==> config.mk <==
export PLATFORM = ihp-sg13g2
export DESIGN_NAME = stack_op_sequencer_flat
export DESIGN_NICKNAME = d
export VERILOG_FILES = /design/src/rtl/stack_op_sequencer_pkg.sv /design/src/rtl/stack_op_sequencer_if.sv /design/src/rtl/stack_op_sequencer_sp.sv /design/src/rtl/stack_op_sequencer.sv /design/src/flat_wrapper.sv
export SDC_FILE = /design/constraint.sdc
export NUM_CORES = 1
export LEC_CHECK = 0
export BUFFER_PORTS_ARGS = -buffer_cell sg13g2_buf_2
export CAP_MARGIN = 20
export CORE_AREA = 18 18 160 233
export CTS_BUF_LIST = sg13g2_buf_4
export CTS_CLUSTER_DIAMETER = 30
export DETAILED_ROUTE_END_ITERATION = 8
export DIE_AREA = 0 0 178 251
export MAX_ROUTING_LAYER = Metal4
export PLACE_DENSITY = 0.77
export RECOVER_POWER = 50
export SLEW_MARGIN = 20
export SYNTH_ARGS = -nofsm -noshare
export SYNTH_HDL_FRONTEND = slang
export SYNTH_SLANG_ARGS = --single-unit
==> constraint.sdc <==
create_clock -name clk -period 1.7 [get_ports clk]
set_input_delay 0.17 -clock clk [delete_from_list [all_inputs] [get_ports clk]]
set_output_delay 0.17 -clock clk [all_outputs]
set_load 0.005 [all_outputs]
==> src/rtl/stack_op_sequencer_pkg.sv <==
`default_nettype none
// +----------------------------------------------------------------------------+
// | Package : stack_seq_pkg                                                    |
// | Shared op codes, FSM state encoding and reset SP for the stack sequencer.  |
// | Revision: 1.0                                                              |
// +----------------------------------------------------------------------------+
package stack_seq_pkg;

    typedef logic [1:0] op_code_t;

    localparam op_code_t OP_CALL = 2'b00;
    localparam op_code_t OP_RET  = 2'b01;
    localparam op_code_t OP_INT  = 2'b10;
    localparam op_code_t OP_RTI  = 2'b11;

    typedef enum logic [2:0] {
        IDLE    = 3'd0,
        PUSH_F  = 3'd1,
        PUSH_LO = 3'd2,
        PUSH_HI = 3'd3,
        POP_HI  = 3'd4,
        POP_LO  = 3'd5,
        POP_F   = 3'd6,
        DONE    = 3'd7
    } state_t;

    localparam logic [31:0] SP_INIT_DEFAULT = 32'h0000_0FFE;

endpackage
`default_nettype wire

==> src/rtl/stack_op_sequencer_if.sv <==
`default_nettype none
// +----------------------------------------------------------------------------+
// | Interface : stack_op_sequencer_if                                          |
// | Decode request, data-memory port and PC/CCR load bundle of the sequencer.  |
// | Revision  : 1.0                                                            |
// +----------------------------------------------------------------------------+
interface stack_op_sequencer_if #(
    parameter int ADDR_W = 32,
    parameter int DW     = 16,
    parameter int FLAG_W = 4
);
    import stack_seq_pkg::*;

    logic                op_valid;
    op_code_t            op_code;
    logic [2*DW-1:0]     ret_pc;
    logic [2*DW-1:0]     target_pc;
    logic [FLAG_W-1:0]   flags_in;
    logic                op_ready;
    logic                stall;
    logic                mem_req;
    logic                mem_we;
    logic [ADDR_W-1:0]   mem_addr;
    logic [DW-1:0]       mem_wdata;
    logic [DW-1:0]       mem_rdata;
    logic                mem_ack;
    logic                pc_load;
    logic [2*DW-1:0]     pc_next;
    logic                flags_load;
    logic [FLAG_W-1:0]   flags_out;
    logic [ADDR_W-1:0]   sp_out;

    modport master (
        output op_valid, op_code, ret_pc, target_pc, flags_in, mem_rdata, mem_ack,
        input  op_ready, stall, mem_req, mem_we, mem_addr, mem_wdata,
               pc_load, pc_next, flags_load, flags_out, sp_out
    );

    modport slave (
        input  op_valid, op_code, ret_pc, target_pc, flags_in, mem_rdata, mem_ack,
        output op_ready, stall, mem_req, mem_we, mem_addr, mem_wdata,
               pc_load, pc_next, flags_load, flags_out, sp_out
    );

endinterface
`default_nettype wire

==> src/rtl/stack_op_sequencer_sp.sv <==
`default_nettype none
// +----------------------------------------------------------------------------+
// | Module  : stack_pointer_reg                                                |
// | Stack pointer with increment/decrement enables, wraps modulo 2^ADDR_W.     |
// | Revision: 1.0                                                              |
// +----------------------------------------------------------------------------+
module stack_pointer_reg
    import stack_seq_pkg::*;
#(
    parameter int                ADDR_W  = 32,
    parameter logic [ADDR_W-1:0] SP_INIT = ADDR_W'(SP_INIT_DEFAULT)
) (
    input  wire logic              clk,
    input  wire logic              reset,
    input  wire logic              inc,
    input  wire logic              dec,
    output logic [ADDR_W-1:0]      sp,
    output logic [ADDR_W-1:0]      sp_plus1
);

    logic [ADDR_W-1:0] r_sp;
    logic [ADDR_W-1:0] w_sp_plus1;

    assign w_sp_plus1 = r_sp + ADDR_W'(1);

    always_ff @(posedge clk or negedge reset) begin
        if (!reset) begin
            r_sp <= SP_INIT;
        end else if (inc) begin
            r_sp <= w_sp_plus1;
        end else if (dec) begin
            r_sp <= r_sp - ADDR_W'(1);
        end
    end

    assign sp       = r_sp;
    assign sp_plus1 = w_sp_plus1;

endmodule
`default_nettype wire

==> src/rtl/stack_op_sequencer.sv <==
`default_nettype none
// +----------------------------------------------------------------------------+
// | Module  : stack_op_sequencer                                               |
// | Sequences CALL/RET/INT/RTI PC and CCR words through a 16-bit memory port.  |
// | Revision: 1.0                                                              |
// +----------------------------------------------------------------------------+
module stack_op_sequencer
    import stack_seq_pkg::*;
#(
    parameter int                ADDR_W  = 32,
    parameter int                DW      = 16,
    parameter int                FLAG_W  = 4,
    parameter logic [ADDR_W-1:0] SP_INIT = ADDR_W'(SP_INIT_DEFAULT)
) (
    input  wire logic            clk,
    input  wire logic            reset,
    stack_op_sequencer_if.slave  bus
);

    state_t             r_state;
    state_t             w_next_state;
    op_code_t           r_op;
    logic [2*DW-1:0]    r_ret_pc;
    logic [2*DW-1:0]    r_target_pc;
    logic [FLAG_W-1:0]  r_flags;
    logic [DW-1:0]      r_pop_hi;
    logic [DW-1:0]      r_pop_lo;
    logic [FLAG_W-1:0]  r_pop_flags;

    logic               w_accept;
    logic               w_mem_req;
    logic               w_mem_we;
    logic [ADDR_W-1:0]  w_mem_addr;
    logic [DW-1:0]      w_mem_wdata;
    logic               w_sp_inc;
    logic               w_sp_dec;
    logic [ADDR_W-1:0]  w_sp;
    logic [ADDR_W-1:0]  w_sp_plus1;
    logic               w_done;
    logic               w_is_pop_op;

    stack_pointer_reg #(
        .ADDR_W  (ADDR_W),
        .SP_INIT (SP_INIT)
    ) u_sp (
        .clk      (clk),
        .reset    (reset),
        .inc      (w_sp_inc),
        .dec      (w_sp_dec),
        .sp       (w_sp),
        .sp_plus1 (w_sp_plus1)
    );

    assign w_accept = (r_state == IDLE) && bus.op_valid;

    always_ff @(posedge clk or negedge reset) begin
        if (!reset) begin
            r_state <= IDLE;
        end else begin
            r_state <= w_next_state;
        end
    end

    always_ff @(posedge clk or negedge reset) begin
        if (!reset) begin
            r_op        <= OP_CALL;
            r_ret_pc    <= '0;
            r_target_pc <= '0;
            r_flags     <= '0;
            r_pop_hi    <= '0;
            r_pop_lo    <= '0;
            r_pop_flags <= '0;
        end else begin
            if (w_accept) begin
                r_op        <= bus.op_code;
                r_ret_pc    <= bus.ret_pc;
                r_target_pc <= bus.target_pc;
                r_flags     <= bus.flags_in;
            end
            if (bus.mem_ack) begin
                if (r_state == POP_HI) r_pop_hi    <= bus.mem_rdata;
                if (r_state == POP_LO) r_pop_lo    <= bus.mem_rdata;
                if (r_state == POP_F)  r_pop_flags <= bus.mem_rdata[FLAG_W-1:0];
            end
        end
    end

    // Push writes at SP then decrements; pop reads at SP+1 and increments on the ack edge.
    always_comb begin
        w_next_state = r_state;
        w_mem_req    = 1'b0;
        w_mem_we     = 1'b0;
        w_mem_addr   = '0;
        w_mem_wdata  = '0;
        case (r_state)
            IDLE: begin
                if (bus.op_valid) begin
                    case (bus.op_code)
                        OP_CALL: w_next_state = PUSH_LO;
                        OP_INT:  w_next_state = PUSH_F;
                        default: w_next_state = POP_HI;
                    endcase
                end
            end
            PUSH_F: begin
                w_mem_req   = 1'b1;
                w_mem_we    = 1'b1;
                w_mem_addr  = w_sp;
                w_mem_wdata = {{(DW-FLAG_W){1'b0}}, r_flags};
                if (bus.mem_ack) w_next_state = PUSH_LO;
            end
            PUSH_LO: begin
                w_mem_req   = 1'b1;
                w_mem_we    = 1'b1;
                w_mem_addr  = w_sp;
                w_mem_wdata = r_ret_pc[DW-1:0];
                if (bus.mem_ack) w_next_state = PUSH_HI;
            end
            PUSH_HI: begin
                w_mem_req   = 1'b1;
                w_mem_we    = 1'b1;
                w_mem_addr  = w_sp;
                w_mem_wdata = r_ret_pc[2*DW-1:DW];
                if (bus.mem_ack) w_next_state = DONE;
            end
            POP_HI: begin
                w_mem_req  = 1'b1;
                w_mem_addr = w_sp_plus1;
                if (bus.mem_ack) w_next_state = POP_LO;
            end
            POP_LO: begin
                w_mem_req  = 1'b1;
                w_mem_addr = w_sp_plus1;
                if (bus.mem_ack) w_next_state = (r_op == OP_RTI) ? POP_F : DONE;
            end
            POP_F: begin
                w_mem_req  = 1'b1;
                w_mem_addr = w_sp_plus1;
                if (bus.mem_ack) w_next_state = DONE;
            end
            DONE: begin
                w_next_state = IDLE;
            end
            default: begin
                w_next_state = IDLE;
            end
        endcase
    end

    assign w_sp_dec    = w_mem_req &&  w_mem_we && bus.mem_ack;
    assign w_sp_inc    = w_mem_req && !w_mem_we && bus.mem_ack;
    assign w_done      = (r_state == DONE);
    assign w_is_pop_op = (r_op == OP_RET) || (r_op == OP_RTI);

    assign bus.op_ready   = (r_state == IDLE);
    assign bus.stall      = (r_state != IDLE) || w_accept;
    assign bus.mem_req    = w_mem_req;
    assign bus.mem_we     = w_mem_we;
    assign bus.mem_addr   = w_mem_addr;
    assign bus.mem_wdata  = w_mem_wdata;
    assign bus.pc_load    = w_done;
    assign bus.pc_next    = !w_done     ? '0 :
                            w_is_pop_op ? {r_pop_hi, r_pop_lo} : r_target_pc;
    assign bus.flags_load = w_done && (r_op == OP_RTI);
    assign bus.flags_out  = bus.flags_load ? r_pop_flags : '0;
    assign bus.sp_out     = w_sp;

endmodule
`default_nettype wire

==> src/flat_wrapper.sv <==
// flat-port wrapper written by rule: the top's interface ports become plain ports
module stack_op_sequencer_flat import stack_seq_pkg::*;
#(
    parameter int                ADDR_W  = 32,
    parameter int                DW      = 16,
    parameter int                FLAG_W  = 4,
    parameter logic [ADDR_W-1:0] SP_INIT = ADDR_W'(SP_INIT_DEFAULT)
)
  (clk, reset, bus_op_valid, bus_op_code, bus_ret_pc, bus_target_pc, bus_flags_in, bus_mem_rdata, bus_mem_ack, bus_op_ready, bus_stall, bus_mem_req, bus_mem_we, bus_mem_addr, bus_mem_wdata, bus_pc_load, bus_pc_next, bus_flags_load, bus_flags_out, bus_sp_out);
  stack_op_sequencer_if #(.ADDR_W(ADDR_W), .DW(DW), .FLAG_W(FLAG_W)) bus_i ();
  input  wire logic clk;
  input  wire logic reset;
  input wire logic [$bits(bus_i.op_valid)-1:0] bus_op_valid;
  input wire logic [$bits(bus_i.op_code)-1:0] bus_op_code;
  input wire logic [$bits(bus_i.ret_pc)-1:0] bus_ret_pc;
  input wire logic [$bits(bus_i.target_pc)-1:0] bus_target_pc;
  input wire logic [$bits(bus_i.flags_in)-1:0] bus_flags_in;
  input wire logic [$bits(bus_i.mem_rdata)-1:0] bus_mem_rdata;
  input wire logic [$bits(bus_i.mem_ack)-1:0] bus_mem_ack;
  output wire logic [$bits(bus_i.op_ready)-1:0] bus_op_ready;
  output wire logic [$bits(bus_i.stall)-1:0] bus_stall;
  output wire logic [$bits(bus_i.mem_req)-1:0] bus_mem_req;
  output wire logic [$bits(bus_i.mem_we)-1:0] bus_mem_we;
  output wire logic [$bits(bus_i.mem_addr)-1:0] bus_mem_addr;
  output wire logic [$bits(bus_i.mem_wdata)-1:0] bus_mem_wdata;
  output wire logic [$bits(bus_i.pc_load)-1:0] bus_pc_load;
  output wire logic [$bits(bus_i.pc_next)-1:0] bus_pc_next;
  output wire logic [$bits(bus_i.flags_load)-1:0] bus_flags_load;
  output wire logic [$bits(bus_i.flags_out)-1:0] bus_flags_out;
  output wire logic [$bits(bus_i.sp_out)-1:0] bus_sp_out;
  assign bus_i.op_valid = bus_op_valid;
  assign bus_i.op_code = bus_op_code;
  assign bus_i.ret_pc = bus_ret_pc;
  assign bus_i.target_pc = bus_target_pc;
  assign bus_i.flags_in = bus_flags_in;
  assign bus_i.mem_rdata = bus_mem_rdata;
  assign bus_i.mem_ack = bus_mem_ack;
  assign bus_op_ready = bus_i.op_ready;
  assign bus_stall = bus_i.stall;
  assign bus_mem_req = bus_i.mem_req;
  assign bus_mem_we = bus_i.mem_we;
  assign bus_mem_addr = bus_i.mem_addr;
  assign bus_mem_wdata = bus_i.mem_wdata;
  assign bus_pc_load = bus_i.pc_load;
  assign bus_pc_next = bus_i.pc_next;
  assign bus_flags_load = bus_i.flags_load;
  assign bus_flags_out = bus_i.flags_out;
  assign bus_sp_out = bus_i.sp_out;
  stack_op_sequencer #(.ADDR_W(ADDR_W), .DW(DW), .FLAG_W(FLAG_W), .SP_INIT(SP_INIT)) u_core (.clk(clk), .reset(reset), .bus(bus_i));
endmodule
==> impl_results.md, run 1 <==
- Max Cap Viol: 0
- Setup TNS: -2.08 ns
- # rows: 56
- Post-route minimum period: 1.86 ns
- Register Area: 6920 sq um
- WHS: 0.0720 ns
- Core area: 30,000 sq um
- Root Buffer: buf_4
- Avg WL per Cell: 30.1 um
- Critical-path top delay cell: dfrbpq_1
- Total global routing overflow: 0
- HPWL after DPL: 27,100 um
- Gr usage total: 15.6%
- Bufs and invs on worst path: 3
- Crit path max fanout: 7
- RSZ-0062 raised after global routing: yes
- Crit path kind: reg -> out
- Diode count: 0
- Fin crit share: 109%
- Design Power: 13,800 uW
- Layout Nets: 1,370
- Number of H-tree levels: 5
- Final setup viols: 23
- Clock buffer depth: 3
- Starting Density: 48.4%
- IO Pins: 212
- Detail Route Metal3 WL: 14,800 um
- Crit-path most repeated cell: buf_2
- Worst skew pair latency: 0.38 ns
- Pre-Repair DR Iteration Count: 4
- Final hold viol count: 0
- Top FF cell, synth: dfrbpq_1
- Die H: 251 um
- Run status: finished with violations
- Top cell family by delay on the critical path: simple AND/OR/NAND/NOR gates
- CP arrival: 1.69 ns
- Cells after Synth: 835
- CTS tree: built
- Distinct cells, synth: 30
- CP startpoint: u_core.u_sp.sp[12]
- Drt total wl: 38,900 um
- Max-fanout violation count: 1
- Vias: 8,096
- Post-synth net total: 925
- Fin worst setup slack: -0.157 ns
- Number of global-route vias before repair: 7,786
- Clock buffers created by TritonCTS: 49
- Area taken by multi-input logic gates: 6790 sq um
- Placed cells: 1,084
- Critical path required time: 1.53 ns
- Hold_sp: bus_mem_ack
- Routed vias/inst: 6.27
- Peak supply drop: 8.44 mV
- Critical Path Sink Type: output pin
- Port bufs: 211
- Syn Std Cell Area: 14,500 sq um
- Top-area cell type share of the netlist area: 47.7%
- Fill cells: 1,346
- Fraction of layout cells with a size suffix above 1: 26.6%
- Seq cells post-synth: 141
- Die Area: 44,700 sq um
- Die Wd: 178 um
- Reg2reg start: u_core.u_sp.sp[17]
- Worst Skew: 0.0202 ns
- Well Taps: 0
- Sequential area share after synthesis: 47.7%
- Drc violations: 0
- TritonCTS sink count: 141
- Pwr per Cell Area: 708 nW/um^2
- CP max stage delay: 0.27 ns
- DRT iter0 DRCs: 697
- Slew margin rel.: 88.6%
- Post-layout util: 65.2%
- Leakage power: 0.820 uW
- Metal2 WL: 21,200 um
- Yosys warns: 1
- Synthesized area per cell: 17.4 sq um
- Peak Freq: 539 MHz
- Metal4 wire length: 2840 um
- Maximum number of pins on one net before global-route repair: 17
- Slew @ Worst Pin: 0.287 ns
- Layout Cells excl Fill: 1,291
- Worst hold path class: in -> reg
- Syn-to-layout area delta: 34.8%
- Post-route ant nets: 0
- Top post-synthesis cells by area: dfrbpq_1 48%, mux2_1 15%, nand2_1 4.3%
- Fin. max-slew vios: 0
- First-pass GRT wire length: 57,000 um
- Clk pin slew, worst setup/hold paths: 0.05 ns
- Worst-path cell chain: nor2b_2 -> nand3_1 -> buf_2 -> buf_2 -> nor3_2 -> nand3_1 -> a22oi_1 -> buf_2
- Violated checks: max-fanout violations, negative setup slack
- Cell taking the most area after synthesis: dfrbpq_1
- Initial antenna violation count: 0
- Worst setup SP type: flop
- GPL Wtd Cong: 0.653
-- layer usage --
metal / part of all wire, % / GRT usage, %
Metal4: 7.3 / 0.502
Metal3: 38 / 14.7
Metal5: 0 / -
Metal2: 55 / 31.9
-- worst paths after layout --
path | endpoint | slack [ns] | depth (start not counted)
setup reg to reg | u_core.u_sp.sp[25] | -0.10 | 15
hold reg to reg | u_core.r_op[1] | 0.29 | 2
max in group asynchronous | u_core.u_sp.sp[9] | 0.92 | 3
setup / recovery | bus_mem_addr[23] | -0.16 | 8
hold / removal | u_core.u_sp.sp[17] | 0.07 | 3
min in group asynchronous | u_core.u_sp.sp[22] | 0.29 | 2
-- synth_stat cells, types with 22 or more instances --
cell	count
inv_1	27
nor4_1	22
dfrbpq_1	141
nand2b_1	34
o21ai_1	40
xnor2_1	32
nand2_1	85
nor2_1	39
buf_1	57
a22oi_1	24
a21oi_1	61
mux2_1	121
-- sequential cells by signal (all words and copies together) (netlist names) --
register and flops:
u_core.u_sp.sp 32, u_core.r_ret_pc 32, u_core.r_target_pc 32, u_core.r_pop_lo 16, u_core.r_pop_flags 4, u_core.r_flags 4
u_core.r_pop_hi 16, u_core.r_state 3, u_core.r_op 2
-- layout by cell type, fill, tap and decap left out, types with 5 or more instances in the layout --
cell type / Yosys / routed
buf_2: 19 / 230
buf_1: 57 / 155
dfrbpq_1: 141 / 132
mux2_1: 121 / 121
dlygate4sd3_1: 0 / 86
nand2_1: 85 / 81
buf_4: 11 / 58
a21oi_1: 61 / 56
o21ai_1: 40 / 40
inv_1: 27 / 38
nor2_1: 39 / 38
nand2b_1: 34 / 34
xnor2_1: 32 / 32
a22oi_1: 24 / 24
nand3_1: 17 / 17
and2_1: 17 / 16
nor4_2: 4 / 15
a21o_1: 13 / 13
nor3_1: 19 / 13
nor4_1: 22 / 11
nand4_1: 9 / 9
nor3_2: 3 / 9
dfrbpq_2: 0 / 9
or4_1: 7 / 7
or2_1: 7 / 6
buf_8: 5 / 6
nor2b_1: 6 / 5
a21oi_2: 0 / 5
nand3b_1: 5 / 5
-- stage by stage --
stage / setup WS (ns) / area (sq um)
2_1_floorplan: 0.362 / 14500
5_1_grt: -0.287 / 19500
3_3_place_gp: 0.0816 / 16500
6_report: -0.157 / 19500
4_1_cts: -0.149 / 19200
3_5_place_dp: 0.0104 / 16500
-- cell type report --
| class | count | share of cell area, % |
|---|---|---|
| sequential | 141 | 35.4 |
| multi-input combinational | 575 | 34.8 |
| inverter | 27 | 0.771 |
| clock buffer | 49 | 3.64 |
| timing repair buffer | 486 | 25.0 |
| clock inverter | 13 | 0.362 |
-- report_power, final --
group | internal [uW] | switching [uW]
sequential | 6450 | 608
clock | 1080 | 931
combinational | 2420 | 2350
total | 9940 | 3890
-- what timing repair did --
action | 4_1_cts | 5_1_grt
pin swaps | 45 | 21
resized for setup | 62 | 33
hold endpoints to repair | 95 | 7
hold buffers | 83 | 3
setup buffers | 41 | 21
setup endpoints to repair | 55 | 60
-- cell families after synthesis --
| group | after synthesis | synth area share, % |
|---|---|---|
| muxes | 121 | 15.1 |
| buffers and inverters | 119 | 6.97 |
| xor gates and xnor gates | 33 | 3.30 |
| DFF | 141 | 47.7 |
| and+or+nand+nor | 283 | 17.7 |
| AOI/OAI and AO/OA | 138 | 9.26 |
-- worst reg2reg max path, stage delays in order (launching register included) --
cell,delay (ns)
dfrbpq_2,0.23
and3_2,0.18
nand4_1,0.11
buf_4,0.14
or4_1,0.27
buf_1,0.10
buf_1,0.07
buf_1,0.06
buf_1,0.06
buf_1,0.06
buf_1,0.06
buf_1,0.06
buf_1,0.06
buf_1,0.07
a21oi_1,0.07
a22oi_1,0.06
Power figures use the tool's default switching activity.
==> inputs of run 2 (changes only) <==
SKIP_LAST_GASP = 1   (was not set)
clock period = 1.9 ns   (was 1.7 ns; I/O delays follow)
==> impl_results.md, run 2 (synthesized netlist as in run 1, its figures left out) <==
- Leakage power: 0.833 uW (+1.5%)
- Crit path max fanout: 4 (-3)
- Clk pin slew, worst setup/hold paths: 0.04 ns (about the same)
- Detail Route Metal3 WL: 14,700 um (-0.99%)
- Peak Freq: 541 MHz
- Diode count: 0 (unchanged)
- Worst Hold Depth: 2 (-1)
- Post-route ant nets: 0 (unchanged)
- Worst hold path class: in -> reg
- Root Buffer: buf_4
- Clock buffers created by TritonCTS: 49 (unchanged)
- Run status: finished with violations
- Slew margin rel.: 86.4% (-2.2 points)
- TritonCTS sink count: 141 (unchanged)
- Worst Skew: 0.0141 ns (-0.00609 ns)
- Worst setup SP type: flop
- Crit path kind: reg -> out
- CP arrival: 1.66 ns (-0.03 ns)
- Max-fanout violation count: 1 (unchanged)
- Fin crit share: 97.3%
- # rows: 56 (unchanged)
- Drt total wl: 37,000 um (-4.7%)
- CTS tree: built
- Post-route minimum period: 1.85 ns
- Pre-Repair DR Iteration Count: 5 (+1)
- Fin. max-slew vios: 0 (unchanged)
- Max Cap Viol: 0 (unchanged)
- Pwr per Cell Area: 639 nW/um^2 (-9.8%)
- Drc violations: 0 (unchanged)
- Maximum number of pins on one net before global-route repair: 17 (unchanged)
- Metal4 wire length: 2220 um (-22%)
- Layout Nets: 1,320 (-3.6%)
- Final hold viol count: 0 (unchanged)
- First-pass GRT wire length: 52,700 um (-7.6%)
- Metal2 WL: 20,200 um (-5.1%)
- Number of global-route vias before repair: 7,469 (-4.1%)
- IO Pins: 212 (unchanged)
- Peak supply drop: 13.8 mV (+63%)
- Most frequent cells in the layout: 220 x buf_2, 129 x dfrbpq_1, 125 x buf_1
- Violated checks: max-fanout violations
- Syn-to-layout area delta: 31.1%
- Placed cells: 1,068 (-1.5%)
- Critical path required time: 1.71 ns (+0.18 ns)
- Core area: 30,000 sq um (unchanged)
- Critical Path Sink Type: output pin
- Layout Cells excl Fill: 1,241 (-3.9%)
- R2R depth: 6 (-9)
- HPWL after DPL: 26,600 um (-2.0%)
- Slew @ Worst Pin: 0.342 ns (+0.0553 ns)
- Port bufs: 211 (unchanged)
- Total global routing overflow: 0 (unchanged)
- Well Taps: 0 (unchanged)
- Die Area: 44,700 sq um (unchanged)
- GPL Wtd Cong: 0.659 (+0.89%)
- Die Wd: 178 um (unchanged)
- Most common cell after layout, fill and taps aside: buf_2
- Avg WL per Cell: 29.8 um (-0.91%)
- Die H: 251 um (unchanged)
- WHS: 0.0310 ns (-0.0410 ns)
- Starting Density: 48.4% (unchanged)
- Worst skew pair latency: 0.38 ns (about the same)
- Initial antenna violation count: 0 (unchanged)
- Routed vias/inst: 6.27 (about the same)
- Number of H-tree levels: 5 (unchanged)
- Gr usage total: 14.3% (-1.2 points)
- Final setup viols: 0 (-100%)
- Clock buffer depth: 3 (unchanged)
- DRT iter0 DRCs: 736 (+5.6%)
- Fraction of layout cells with a size suffix above 1: 25.8% (-0.86 points)
- RSZ-0062 raised after global routing: yes
- Vias: 7,780 (-3.9%)
[run 2: changes by cell type in the layout (fill, tap and decap cells not counted), sizes merged]
cell,previous run,this run
buf,449,402
dlygate4sd3,86,83
[run 2: where the power goes]
| part | switching [uW] | total [uW] | internal (uW) |
|---|---|---|---|
| clock | 814 | 1780 | 961 |
| sequential | 567 | 6340 | 5780 |
| combinational | 1980 | 4020 | 2040 |
[run 2: area by class of cell]
class / instances / area [sq um]
fillers: 1440 / 11000
flip-flops and latches: 141 / 6930
multi-input cells: 575 / 6740
repair buffers: 436 / 4410
clock buffers: 49 / 711
inverters: 27 / 149
clock inverters: 13 / 70.8
[run 2: final timing paths]
kind | from | endpoint | slack, ns
min in group asynchronous | reset | u_core.r_ret_pc[17] | 0.32
max in group asynchronous | reset | u_core.r_pop_flags[0] | 0.94
min reg2reg | u_core.r_op[1] | u_core.r_op[1] | 0.29
min | bus_flags_in[1] | u_core.r_flags[1] | 0.03
max reg2reg | u_core.u_sp.sp[12] | u_core.u_sp.sp[25] | 0.29
max | u_core.u_sp.sp[3] | bus_mem_addr[25] | 0.05
[run 2: routing by layer]
| layer | part of all wire [%] | global-route usage, % |
|---|---|---|
| Metal2 | 54 | 28.1 |
| Metal4 | 6.0 | 0.462 |
| Metal3 | 40 | 14.4 |
| Metal5 | 0 | - |
[run 2: per-stage QoR]
step	power, uW	setup slack, ns	setup TNS, ns	utilization, %	area, sq um
CTS	11900	-0.00466	-0.00466	61.1	18300
global placement	9960	0.248	0	54.7	16400
detailed placement	10000	0.220	0	54.7	16400
global route	12800	-0.0926	-1.00	63.4	19000
floorplan	8740	0.554	0	-	14500
finish	12100	0.0512	0	63.4	19000
[run 2: repair_timing]
item | in CTS | in global routing
hold buffers | 59 | 24
setup endpoints to repair | 22 | 55
pin swaps | 7 | 22
gates resized for setup | 13 | 36
hold endpoints to repair | 62 | 37
setup buffers | 11 | 17
[run 2: worst max-delay path, cell delays in order (launching register included)]
cell      delay, ns
dfrbpq_2       0.20
nor4_2         0.22
nand3_1        0.13
buf_2          0.12
buf_1          0.07
or4_1          0.23
a21oi_1        0.12
o21ai_1        0.09
buf_2          0.10
==> inputs of run 3 (changes only) <==
GPL_TIMING_DRIVEN = 0   (was not set)
PLACE_DENSITY = 0.79   (was 0.77)
==> impl_results.md, run 3 (synthesized netlist as in run 1, its figures left out) <==
- Run status: finished with violations
- Violated checks: max-fanout violations, negative setup slack
- Layout Nets: 1,384 (+4.8%)
- Worst Skew: 0.0115 ns (-0.00255 ns)
- Reg2Reg Capture Point: u_core.u_sp.sp[23]
- Number of global-route vias before repair: 8,008 (+7.2%)
- DRT iter0 DRCs: 801 (+8.8%)
- Clock buffers created by TritonCTS: 49 (unchanged)
- GR Layer Usage Metal4: 1.67% (+1.2 points)
- Slew @ Worst Pin: 0.426 ns (+0.0840 ns)
- R2r setup slk: 0.21 ns (-0.08 ns)
- WHS: 0.0479 ns (+0.0169 ns)
- Worst setup SP type: flop
- IO Pins: 212 (unchanged)
- Crit path to: bus_mem_addr[26]
- Metal4 wire length: 5110 um (+130%)
- CP arrival: 1.81 ns (+0.15 ns)
- Die Wd: 178 um (unchanged)
- Metal2 WL: 22,400 um (+11%)
- CP startpoint: u_core.u_sp.sp[7]
- Well Taps: 0 (unchanged)
- Drt total wl: 44,300 um (+20%)
- Crit-path most repeated cell: buf_2
- Critical-path top delay cell: or4_1
- Post-layout util: 66.2% (+2.8 points)
- Gr usage total: 16.6% (+2.3 points)
- Routing usage on Metal2: 32.4% (+4.3 points)
- Pre-Repair DR Iteration Count: 4 (-1)
- Critical Path Sink Type: output pin
- Post-route ant nets: 0 (unchanged)
- First-pass GRT wire length: 59,800 um (+13%)
- Most frequent cells in the layout: 208 x buf_2, 167 x buf_1, 137 x dfrbpq_1
- Reg2reg start: u_core.u_sp.sp[8]
- Drc violations: 0 (unchanged)
- CTS tree: built
- Vias: 8,584 (+10%)
- Placed Area: 16,900 sq um (+3.2%)
- Peak Freq: 501 MHz (-7.5%)
- CP max stage delay: 0.26 ns (+0.03 ns)
- RSZ-0062 raised after global routing: yes
- Busiest grt layer: Metal2
- Avg WL per Cell: 34.0 um (+14%)
- Worst hold path class: in -> reg
- Finished Cell Area: 19,800 sq um (+4.4%)
- Clk pin slew, worst setup/hold paths: 0.04 ns (about the same)
- Worst slack at placement: -0.0506 ns (-0.271 ns)
- Fraction of layout cells with a size suffix above 1: 25.4% (-0.42 points)
- Detail Route Metal3 WL: 16,900 um (+15%)
- Routed vias/inst: 6.58 (+4.9%)
- Die H: 251 um (unchanged)
- Fin. max-slew vios: 0 (unchanged)
- Final hold viol count: 0 (unchanged)
- GR Util Metal3: 16.0% (+1.6 points)
- Crit path max fanout: 4 (unchanged)
- Setup TNS: -0.593 ns (-0.593 ns)
- HPWL after DPL: 30,700 um (+16%)
- Crit path kind: reg -> out
- Fin worst setup slack: -0.0978 ns (-0.149 ns)
- Leakage power: 0.809 uW (-2.9%)
- Number of H-tree levels: 5 (unchanged)
- Final setup viols: 17 (+17)
- Total global routing overflow: 0 (unchanged)
- Max-fanout violation count: 1 (unchanged)
- Pwr per Cell Area: 655 nW/um^2 (+2.6%)
- Critical path required time: 1.71 ns (about the same)
- R2R depth: 9 (+3)
- Root Buffer: buf_4
- Worst-path cell chain: buf_8 -> nor4_2 -> buf_2 -> nand4_1 -> buf_2 -> or4_1 -> nor4_2 -> a21o_1 -> buf_2
- Maximum number of pins on one net before global-route repair: 17 (unchanged)
- Worst skew pair latency: 0.38 ns (about the same)
- # rows: 56 (unchanged)
- Core area: 30,000 sq um (unchanged)
- Initial antenna violation count: 0 (unchanged)
- Die Area: 44,700 sq um (unchanged)
- Peak supply drop: 10.5 mV (-24%)
- Most common cell after layout, fill and taps aside: buf_2
- Syn-to-layout area delta: 36.9%
- Fin crit share: 105% (+7.8 points)
- Slew margin rel.: 83.0% (-3.4 points)
- Max Cap Viol: 0 (unchanged)
- Clock buffer depth: 3 (unchanged)
- TritonCTS sink count: 141 (unchanged)
- Starting Density: 48.4% (unchanged)
- Port bufs: 210 (-0.47%)
- Diode count: 0 (unchanged)
- GPL Wtd Cong: 0.657 (-0.26%)
- Post-route minimum period: 2.00 ns (+0.149 ns)
run 3: timing repair:
action                     in CTS  in global routing
cloned                          0                  0
setup buffers                  28                 31
pin swaps                      21                 29
hold endpoints to repair       53                 36
resized for setup              68                 41
setup endpoints to repair      61                 71
hold buffers                   52                 30
run 3: worst min-delay path by stage:
stage	depth (start not counted)	slack (ns)	start	to
2_1_floorplan	2	0.26	u_core.r_op[1]	u_core.r_op[1]
3_3_place_gp	2	0.27	u_core.r_op[1]	u_core.r_op[1]
5_1_grt	2	0.008	bus_mem_rdata[2]	u_core.r_pop_lo[2]
3_5_place_dp	2	0.28	u_core.r_op[1]	u_core.r_op[1]
6_report	2	0.05	bus_mem_rdata[2]	u_core.r_pop_lo[2]
4_1_cts	2	0.0004	bus_target_pc[30]	u_core.r_target_pc[30]
run 3: area by class of cell:
cell class | instances | area [sq um]
Fill cell | 1340 | 10100
Sequential cell | 141 | 6910
Multi-Input combinational cell | 575 | 6720
Timing Repair Buffer | 420 | 4470
Buffer | 80 | 818
Clock buffer | 49 | 711
Inverter | 27 | 147
Clock inverter | 13 | 70.8
run 3: metal layers:
metal / vias up / part of all wire, %
Metal3: 617 / 38
Metal4: 0 / 12
Metal1: 3905 / -
Metal2: 4062 / 50
Metal5: - / 0
run 3: worst max-delay path, delay by kind of cell, from the launching register on:
family,cells,cell delay (ns)
AO/OA/AOI/OAI,1,0.12
buffers and inverters,4,0.44
flip-flops,1,0.20
AND/OR/NAND/NOR,4,0.67
run 3: per-stage QoR:
step / total power (uW) / std cells
3_5_place_dp: 10500 / 1116
4_1_cts: 12600 / 1254
5_1_grt: 13600 / 1305
2_1_floorplan: 8740 / 835
6_report: 13000 / 1305
3_3_place_gp: 10200 / 1045
run 3: where the power goes:
| part | internal (uW) | switching, uW |
|---|---|---|
| clock network | 962 | 850 |
| logic | 2450 | 2490 |
| registers | 5760 | 482 |
